===== config.mk =====
export PLATFORM = ihp-sg13g2
export DESIGN_NAME = inport_debounce
export DESIGN_NICKNAME = d
export VERILOG_FILES = /design/src/rtl/inport_debounce.sv
export SDC_FILE = /design/constraint.sdc
export NUM_CORES = 1
export LEC_CHECK = 0
export BUFFER_PORTS_ARGS = -buffer_cell sg13g2_buf_4
export CORE_UTILIZATION = 63
export CTS_BUF_LIST = sg13g2_buf_4
export DETAILED_ROUTE_END_ITERATION = 10
export PLACE_DENSITY_LB_ADDON = 0.08
export SLEW_MARGIN = 15
export SYNTH_ARGS = -nofsm -noshare
export SYNTH_HDL_FRONTEND = slang
export SYNTH_SLANG_ARGS = --single-unit
export TNS_END_PERCENT = 30

===== constraint.sdc =====
create_clock -name clk -period 1.75 [get_ports clk]
set_clock_uncertainty 0.15 [all_clocks]
set_input_delay 0.175 -clock clk [delete_from_list [all_inputs] [get_ports clk]]
set_output_delay 0.175 -clock clk [all_outputs]
set_load 0.005 [all_outputs]

===== src/rtl/inport_debounce.sv =====
// rtl/inport_debounce.sv - two-channel input port: synchronize, debounce, hold with valid/overrun (optional: INPORT_OVERRUN_EN)
module inport_debounce #(
    parameter int DW        = 4,
    parameter int DB_CYCLES = 16,
    parameter int CNT_W     = 5
) (
    input  logic          clk,
    input  logic          rst,
    input  logic [DW-1:0] ext_in1,
    input  logic [DW-1:0] ext_in2,
    input  logic          Reg1RD,
    input  logic          Reg2RD,
    output logic [DW-1:0] Reg1_in,
    output logic [DW-1:0] Reg2_in,
    output logic          Reg1_valid,
    output logic          Reg2_valid,
    output logic          Reg1_ovr,
    output logic          Reg2_ovr
);

    localparam logic [CNT_W-1:0] CNT_MAX = CNT_W'(DB_CYCLES - 1);

    logic [1:0][DW-1:0]    raw;
    logic [1:0]            rd;
    logic [1:0][DW-1:0]    s1_q, s1_d, s2_q, s2_d;
    logic [1:0][DW-1:0]    cand_q, cand_d, stable_q, stable_d;
    logic [1:0][CNT_W-1:0] cnt_q, cnt_d;
    logic [1:0]            valid_q, valid_d;
    logic [1:0]            accept;

    assign raw = {ext_in2, ext_in1};
    assign rd  = {Reg2RD, Reg1RD};

    always_comb begin
        s1_d     = raw;
        s2_d     = s1_q;
        cand_d   = cand_q;
        cnt_d    = cnt_q;
        stable_d = stable_q;
        valid_d  = valid_q;
        accept   = '0;
        for (int i = 0; i < 2; i++) begin
            if (s2_q[i] != cand_q[i]) begin
                cand_d[i] = s2_q[i];
                cnt_d[i]  = '0;
            end else if (cnt_q[i] < CNT_MAX) begin
                cnt_d[i] = cnt_q[i] + 1'b1;
            end
            // Only a qualified value that differs from the held one is accepted
            accept[i] = (s2_q[i] == cand_q[i]) && (cnt_q[i] == CNT_MAX)
                        && (cand_q[i] != stable_q[i]);
            if (accept[i]) begin
                stable_d[i] = cand_q[i];
                valid_d[i]  = 1'b1;
            end else if (rd[i]) begin
                valid_d[i] = 1'b0;
            end
        end
    end

    always_ff @(posedge clk) begin
        if (!rst) begin
            s1_q     <= '0;
            s2_q     <= '0;
            cand_q   <= '0;
            cnt_q    <= '0;
            stable_q <= '0;
            valid_q  <= '0;
        end else begin
            s1_q     <= s1_d;
            s2_q     <= s2_d;
            cand_q   <= cand_d;
            cnt_q    <= cnt_d;
            stable_q <= stable_d;
            valid_q  <= valid_d;
        end
    end

    assign Reg1_in    = stable_q[0];
    assign Reg2_in    = stable_q[1];
    assign Reg1_valid = valid_q[0];
    assign Reg2_valid = valid_q[1];

`ifdef INPORT_OVERRUN_EN
    logic [1:0] ovr_q, ovr_d;

    always_comb begin
        ovr_d = ovr_q;
        for (int i = 0; i < 2; i++) begin
            if (accept[i] && valid_q[i] && !rd[i]) begin
                ovr_d[i] = 1'b1;
            end else if (rd[i]) begin
                ovr_d[i] = 1'b0;
            end
        end
    end

    always_ff @(posedge clk) begin
        if (!rst) begin
            ovr_q <= '0;
        end else begin
            ovr_q <= ovr_d;
        end
    end

    assign Reg1_ovr = ovr_q[0];
    assign Reg2_ovr = ovr_q[1];
`else
    assign Reg1_ovr = 1'b0;
    assign Reg2_ovr = 1'b0;
`endif

endmodule


Word-level counts from Yosys, hierarchy flattened
Cells that the tools add are included.
{"block": "op_classes", "div": 0, "mux": 4, "n_eq_ne": 8, "n_reduce_logical": 8, "n_addsub": 2, "order_cmp": 2, "n_mul": 0, "bitwise_logic": 1, "shift": 0}
{"operator": "$ne 4x4->1", "n": 4}
{"operator": "$add 5x1->5 const B", "n": 2}
{"operator": "$eq 5x4->1 const B", "n": 2}
{"operator": "$lt 5x4->1 const B", "n": 2}
{"operator": "$eq 4x4->1", "n": 2}
{"operator": "$logic_and 1x1->1", "n": 4}
{"operator": "$mux 1", "n": 4}
{"operator": "$reduce_bool 2->1", "n": 2}
{"operator": "$reduce_or 2->1", "n": 2}
{"operator": "$not 1->1", "n": 1}
{"block": "totals", "romBits": 0, "wordCells": 37, "ramBits": 0, "out_inout_bits": 12, "n_memories": 0, "ff_bits": 44, "latchBits": 0}

Logic depth before layout (Yosys ltp)
Gate-level depths: netlist (run 1).
{"block": "logic_depth", "word_depth": 4, "ltp_mapped": 5, "ltp_nobuf": 4}

Worst setup path before layout (run 1)
OpenSTA, ideal clock, no wires.
{"block": "synth_timing", "kind": "register to register", "startpoint": "reg cand_q[6] (netlist bit)", "endpoint": "reg stable_q, in the netlist Reg2_in[1]", "synth_period_minus_slack_ps": 1153, "arrival_time_ps": 882, "slack_ps": 597, "stages_incl_launch_ff": 6, "setup_ps": 122, "cell_sequence": "dfrbpq_1 xor2_1 nor4_2 and4_1 buf_4 mux2_1"}
{"block": "synth_between", "elab_chain_len": 3, "word_cells_on_any_way": 4, "cone_classes": "2 x eq/ne; 2 x reduce/logical"}
{"item": "start: declaration", "line": "26", "source": "logic [1:0][DW-1:0] cand_q, cand_d, stable_q, stable_d;"}
{"item": "start signal: assignment", "line": "72", "source": "cand_q <= cand_d;"}
{"item": "$eq 4x4->1", "line": "50", "source": "accept[i] = (s2_q[i] == cand_q[i]) && (cnt_q[i] == CNT_MAX)"}
{"item": "$logic_and 1x1->1", "line": "50"}
{"item": "$logic_and 1x1->1 *", "line": "51", "source": "&& (cand_q[i] != stable_q[i]);"}
{"item": "end signal: assignment", "line": "74", "source": "stable_q <= stable_d;"}
{"item": "end: declaration", "line": "26"}
Every way passes the cells marked *; elsewhere a longest branch is shown, timed or not.
A chain may end at the register's enable or synchronous reset.

Worst setup path after layout (run 1)
{"block": "layout_timing", "startpoint": "reg cand_q[1] (netlist bit)", "endpoint": "reg valid_q[0]"}
{"block": "layout_between", "elab_chain_len": 4, "word_cells_on_any_way": 6, "cone_classes": "2 x eq/ne; 1 x mux; 3 x reduce/logical"}
{"item": "$eq 4x4->1", "line": "50"}
{"item": "$logic_and 1x1->1", "line": "50"}
{"item": "$logic_and 1x1->1 *", "line": "51"}
{"item": "$mux 1 or $reduce_bool 2->1 (tied branches)"}
{"item": "end signal: assignment", "line": "75", "source": "valid_q <= valid_d;"}
{"item": "end: declaration", "line": "28", "source": "logic [1:0] valid_q, valid_d;"}
Marked as above.

==> results of run 1 <==
[registers in the layout, summed over array words and instances, names as in the netlist]
name,count
cnt_q,10
cand_q,8
s1_q,8
s2_q,8
Reg1_in,4
Reg2_in,4
valid_q,2
[cell usage in the layout (no fill, tap or decap), types with 6 or more instances in the layout]
master and count:
a21oi_1 7, and2_1 35, buf_1 7, buf_4 30
dfrbpq_1 44, dlygate4sd3_1 9, inv_1 8, nand2_1 7
o21ai_1 6, tiehi 44, xor2_1 12
[cells by family (layout without fill, tap and decap cells)]
family / after synthesis / in the layout / share of synthesized area (%)
buffers and inverters: 13 / 54 / 2.738
XOR/XNOR: 16 / 16 / 6.740
multiplexers: 4 / 4 / 2.106
flip-flops: 44 / 44 / 62.56
AO/OA/AOI/OAI: 14 / 14 / 3.791
AND/OR/NAND/NOR: 75 / 75 / 21.64
other: 2 / 46 / 0.4213
[metrics by stage]
| step | instances | setup WS, ns | utilization [%] | hold WS (ns) |
|---|---|---|---|---|
| 2_1_floorplan | 212 | 0.5967 | - | 0.09903 |
| 4_1_cts | 252 | 0.5151 | 82.11 | 0.003326 |
| 5_1_grt | 253 | 0.3973 | 82.42 | 0.02029 |
| 6_report | 253 | 0.5090 | 82.42 | 0.02774 |
| 3_5_place_dp | 231 | 0.5296 | 76.75 | 0.1038 |
| 3_3_place_gp | 231 | 0.5604 | 76.75 | 0.1014 |
[power groups by stage]
stage | registers [mW] | logic, mW | clock network (mW)
after floorplan | 1.41 | 0.0585 | 0
after global placement | 1.42 | 0.0776 | 0
after detailed placement | 1.42 | 0.0817 | 0
after CTS | 1.40 | 0.0929 | 0.418
after global routing | 1.40 | 0.108 | 0.454
final | 1.40 | 0.0970 | 0.406
[worst reg2reg max path, delay by kind of cell, from the launching register on]
family                    cells  stage delay, ns
and+or+nand+nor               2            0.53
AOI/OAI and AO/OA             1            0.10
DFF                           1            0.21
xor gates and xnor gates      1            0.12
[area by class of cell]
| class | count | area (sq um) |
|---|---|---|
| clock inverter | 4 | 21.77 |
| sequential | 44 | 2156 |
| timing repair buffer | 37 | 502.6 |
| tie | 46 | 333.8 |
| clock buffer | 9 | 130.6 |
| multi-input combinational | 109 | 1181 |
| inverter | 4 | 21.77 |
| fill | 187 | 927.2 |
[path summary, 6_finish.rpt]
path             start    endpoint  depth (start not counted)
max          cand_q[1]  valid_q[0]                          4
min             Reg1RD  valid_q[0]                          3
max reg2reg  cand_q[1]  valid_q[0]                          4
min reg2reg    s1_q[4]     s2_q[4]                          1
[what timing repair did]
item | CTS | global route
gates resized for setup | 0 | 0
hold buffers | 8 | 1
setup endpoints to repair | 0 | 0
endpoints found under the hold margin | 8 | 1
[routing by layer]
layer | vias to the layer above | routed length, um
Metal5 | - | 0
Metal4 | 0 | 117
Metal3 | 28 | 1872
Metal2 | 531 | 2786
Metal1 | 710 | -
==> impl_metrics.ini, run 1 <==
[status]
status = finished clean

[cts]
clock-root-buffer = buf_4
clkLatencyLatePin_ns = 0.22
cts_tree = done
cts_made_buffers = 9
path_clk_slew_ns = 0.04
h_tree_level_count = 3
cts_sinks = 44
cts_buffer_depth = 2
cts_setup_buffers = 0

[route]
wire_per_inst_um = 18.88
dr.first_iter.drc_count = 43
ant_nets = 0
via_count = 1269
dr.pass1.iters = 4
drt_drc_violations_left = 0
via_per_inst = 5.016
drt-total-wl_mm = 4.776

[power_and_ir_drop]
finalPower_mw = 1.903
worst_ir_drop_vdd_v = 0.002708
power_density_mw_per_mm2 = 437.7
power_report.internal_total_mw = 1.633
switching_share_pct = 14.16
power.share.combinational_pct = 5.1
seq_power_share_pct = 73.6
netSwitchingPower_uw = 269.3
power.clock.fraction_pct = 21.3
total_leakage_power_nw = 87.67

[sta]
tightest_slew_ns = 0.3365
report.final.hold_viol_count = 0
fmax_mhz = 805.8
setup_violations = 0
timing.slew.headroom_pct = 86.58
setup-tns-final_ns = 0
final_max_slew_viol_count = 0
unrepaired_setup_endpoints_after_global_routing = no
fanout_violations = 0
final.min_clock_period_ns = 1.241
final_min_period_over_clock_period_pct = 70.92

[placed_design]
placement.io_buffers = 21
hpwl_mm = 3.755
placed_area_sq_mm = 0.004048
gp_congestion = 0.4860

[grt]
metal4_usage_pct = 0
globalRoutemetal3Util_pct = 8.645
wire_length_of_the_first_global_routing_pass_mm = 7.977
grt-ovfl-total = 0
vias_in_the_first_global_route = 1316
grt_util_metal2_pct = 16.81
number_of_antenna_violations_at_the_first_check_in_global_routing = 0
layer_carrying_the_most_global_route_usage = Metal2
grtUsageTotal_pct = 6.081
grt_start_max_net_pins = 9

[min_path]
hold_path_class = in -> reg

[die]
die_outline_area_sq_mm = 0.01187
pin_count = 24
fp.dieW_um = 109.0
start_util_pct = 65.33
floorplan.tapcells = 0
rows = 19
die_y_um = 109.0
core_sq_mm = 0.005274

[synthesis]
yosys_most_used_dff = dfrbpq_1
post-synth-top-area-cell = dfrbpq_1
post_synth.cell_area_avg_sq_um = 20.51
ys_top_cells_by_count = 44 x dfrbpq_1, 35 x and2_1, 12 x xor2_1
synth.cell_area_sq_mm = 0.003446
netlist-cell-type-count = 28
netlist.area_leader.share_pct = 62.56
syn_warnings = 1
most_frequent_cell_after_synthesis = dfrbpq_1
synthesis.instances = 168
synth-seq-area-share_pct = 62.56
yosys_register_bits = 44
ys_top_cells_by_area = dfrbpq_1 63%, and2_1 9.2%, xor2_1 5.1%, mux2_1 2.1%, a21oi_1 1.8%

[worst_setup_path]
worstPathBufferInverterCount = 0
ff2ff_setup_slack_ns = 0.51
worst-endpoint-arrival_ns = 1.19
worstSetupStartpointType = flip-flop
required_ns = 1.70
critical_path_peak_fanout = 8
worst_setup_path_end_kind = flip-flop
critPathSlowestCell = nor4_2
timing.critical_path.cells = xor2_1 -> nor4_2 -> nand3_1 -> a21oi_1
crit_type = reg -> reg
cp_top_family = simple AND/OR/NAND/NOR gates
cp_slowest_stage_delay_ns = 0.32

[run]
max_cap_violations = 0

[layout]
num-nets-final = 263
relative_area_change_from_synthesis_to_final_layout_pct = 26.17
num_antenna_cells = 0
drive_gt1_share_pct = 13.83
final_cell_area_sq_mm = 0.004347
No activity file was read; power rests on OpenSTA's default activity.
==> run 2: changes to the inputs <==
- CORE_UTILIZATION: 63 -> 58
- clock period: 1.75 -> 1.2 ns (I/O delays scaled with it)
==> run 2 against run 1 <==
Worst setup slack worse by 0.50 ns. Count of clock-buffer cells in the layout stayed put. Highest routed layer unchanged. Critical path depth stayed put. Largest cell class unchanged. Non-clock buffer count is 10 higher. Sequential share of layout area is 0.99 points lower. Clock power is 46% higher.
==> impl_metrics.ini, run 2 (synthesized netlist as in run 1, its figures left out) <==
[power_and_ir_drop]
worst_ir_drop_vdd_v = 0.004946
total_leakage_power_nw = 114.6
power_density_mw_per_mm2 = 626.8

[grt]
vias_in_the_first_global_route = 1372
wire_length_of_the_first_global_routing_pass_mm = 8.179
grt-ovfl-total = 0
grtUsageTotal_pct = 5.969
number_of_antenna_violations_at_the_first_check_in_global_routing = 0
grt_start_max_net_pins = 9

[worst_setup_path]
worst_setup_path_end_kind = flip-flop
required_ns = 1.15
ff2ff_setup_slack_ns = 0.01
critical_path_peak_fanout = 5
crit_type = reg -> reg
r2r_cells = 4
worst-endpoint-arrival_ns = 1.14
worstSetupStartpointType = flip-flop

[route]
via_per_inst = 4.878
ant_nets = 0
dr.pass1.iters = 4
drt-total-wl_mm = 4.937
dr.first_iter.drc_count = 60
wire_per_inst_um = 18.77
wl_metal3_mm = 1.744
sum_of_metal4_wire_segment_lengths_after_detailed_routing_um = 162
drt_drc_violations_left = 0
via_count = 1283
metal2_length_mm = 3.030

[layout]
drive_gt1_share_pct = 17.11
final_cell_mix = 44 x tiehi, 38 x dfrbpq_1, 35 x and2_1
largest-register = cnt_q
num_antenna_cells = 0
relative_area_change_from_synthesis_to_final_layout_pct = 29.38
final_cell_area_sq_mm = 0.004458
layout_commonest_cell = tiehi
num-nets-final = 273
largest_register_ff_count = 10

[placed_design]
placed_area_sq_mm = 0.004095
hpwl_mm = 3.714
placement.io_buffers = 21
gp_congestion = 0.4684

[sta]
fmax_mhz = 841.6
unrepaired_setup_endpoints_after_global_routing = yes
tightest_slew_ns = 0.1394
final.min_clock_period_ns = 1.188
timing.slew.headroom_pct = 94.44
final_max_slew_viol_count = 0
final_min_period_over_clock_period_pct = 99.02
setup_violations = 0
fanout_violations = 0
report.final.hold_viol_count = 0
setup-tns-final_ns = 0

[die]
start_util_pct = 59.34
fp.dieW_um = 112.1
core_sq_mm = 0.005806
die_y_um = 112.1
floorplan.tapcells = 0
pin_count = 24
rows = 20
die_outline_area_sq_mm = 0.01256

[cts]
clkLatencyLatePin_ns = 0.22
clock-root-buffer = buf_4
h_tree_level_count = 3
cts_made_buffers = 9
path_clk_slew_ns = 0.04
cts_sinks = 44
cts_buffer_depth = 2
cts_tree = done

[min_path]
hold_path_class = reg -> reg
hold_depth = 1

[status]
status = finished clean

[run]
max_cap_violations = 0
-- run 2: final timing paths --
kind | start | end
worst min-delay path | s1_q[6] | s2_q[6]
worst max register to register | s2_q[6] | Reg2_in[2]
worst min register to register | s1_q[6] | s2_q[6]
worst max-delay path | s2_q[6] | Reg2_in[2]
-- run 2: layer usage --
metal,global-route usage [%],part of all wire [%],up-vias
Metal5,0,0,-
Metal4,0.6551,3.3,0
Metal3,7.920,35,23
Metal2,16.49,61,531
Metal1,-,-,729
-- run 2: cell type report --
class / instances / area, sq um
clock buffer: 9 / 130.6
clock inverter: 4 / 21.77
fill: 236 / 1348
inverter: 4 / 21.77
multi-input combinational: 109 / 1187
sequential: 44 / 2166
tie: 46 / 333.8
timing repair buffer: 47 / 596.9
-- run 2: where the power goes --
group | switching [mW] | internal, mW | total [mW]
Clock | 0.308 | 0.285 | 0.593
Sequential | 0.0159 | 2.03 | 2.04
Combinational | 0.0752 | 0.0826 | 0.158
-- run 2: timing repair --
item,4_1_cts,5_1_grt
setup buffers,0,2
hold buffers,11,0
hold endpoints to repair,15,0
pin swaps,1,2
resized for setup,3,5
setup endpoints to repair,2,7
-- run 2: stage by stage --
step | hold slack (ns) | utilization, % | std cells | setup WS, ns | power [mW]
floorplan | 0.06128 | - | 212 | 0.04671 | 2.146
global placement | 0.1025 | 70.53 | 237 | 0.04226 | 2.187
detailed placement | 0.1025 | 70.53 | 237 | -0.005390 | 2.193
CTS | 0.1145 | 76.34 | 261 | 0.005772 | 2.813
global route | 0.1232 | 76.78 | 263 | -0.02732 | 2.894
finish | 0.1132 | 76.78 | 263 | 0.01172 | 2.794
-- run 2: critical path, stage by stage (launching register included) --
cell and delay, ns:
dfrbpq_2 0.19, xor2_1 0.11, nor4_2 0.17, and4_2 0.26, mux2_1 0.19
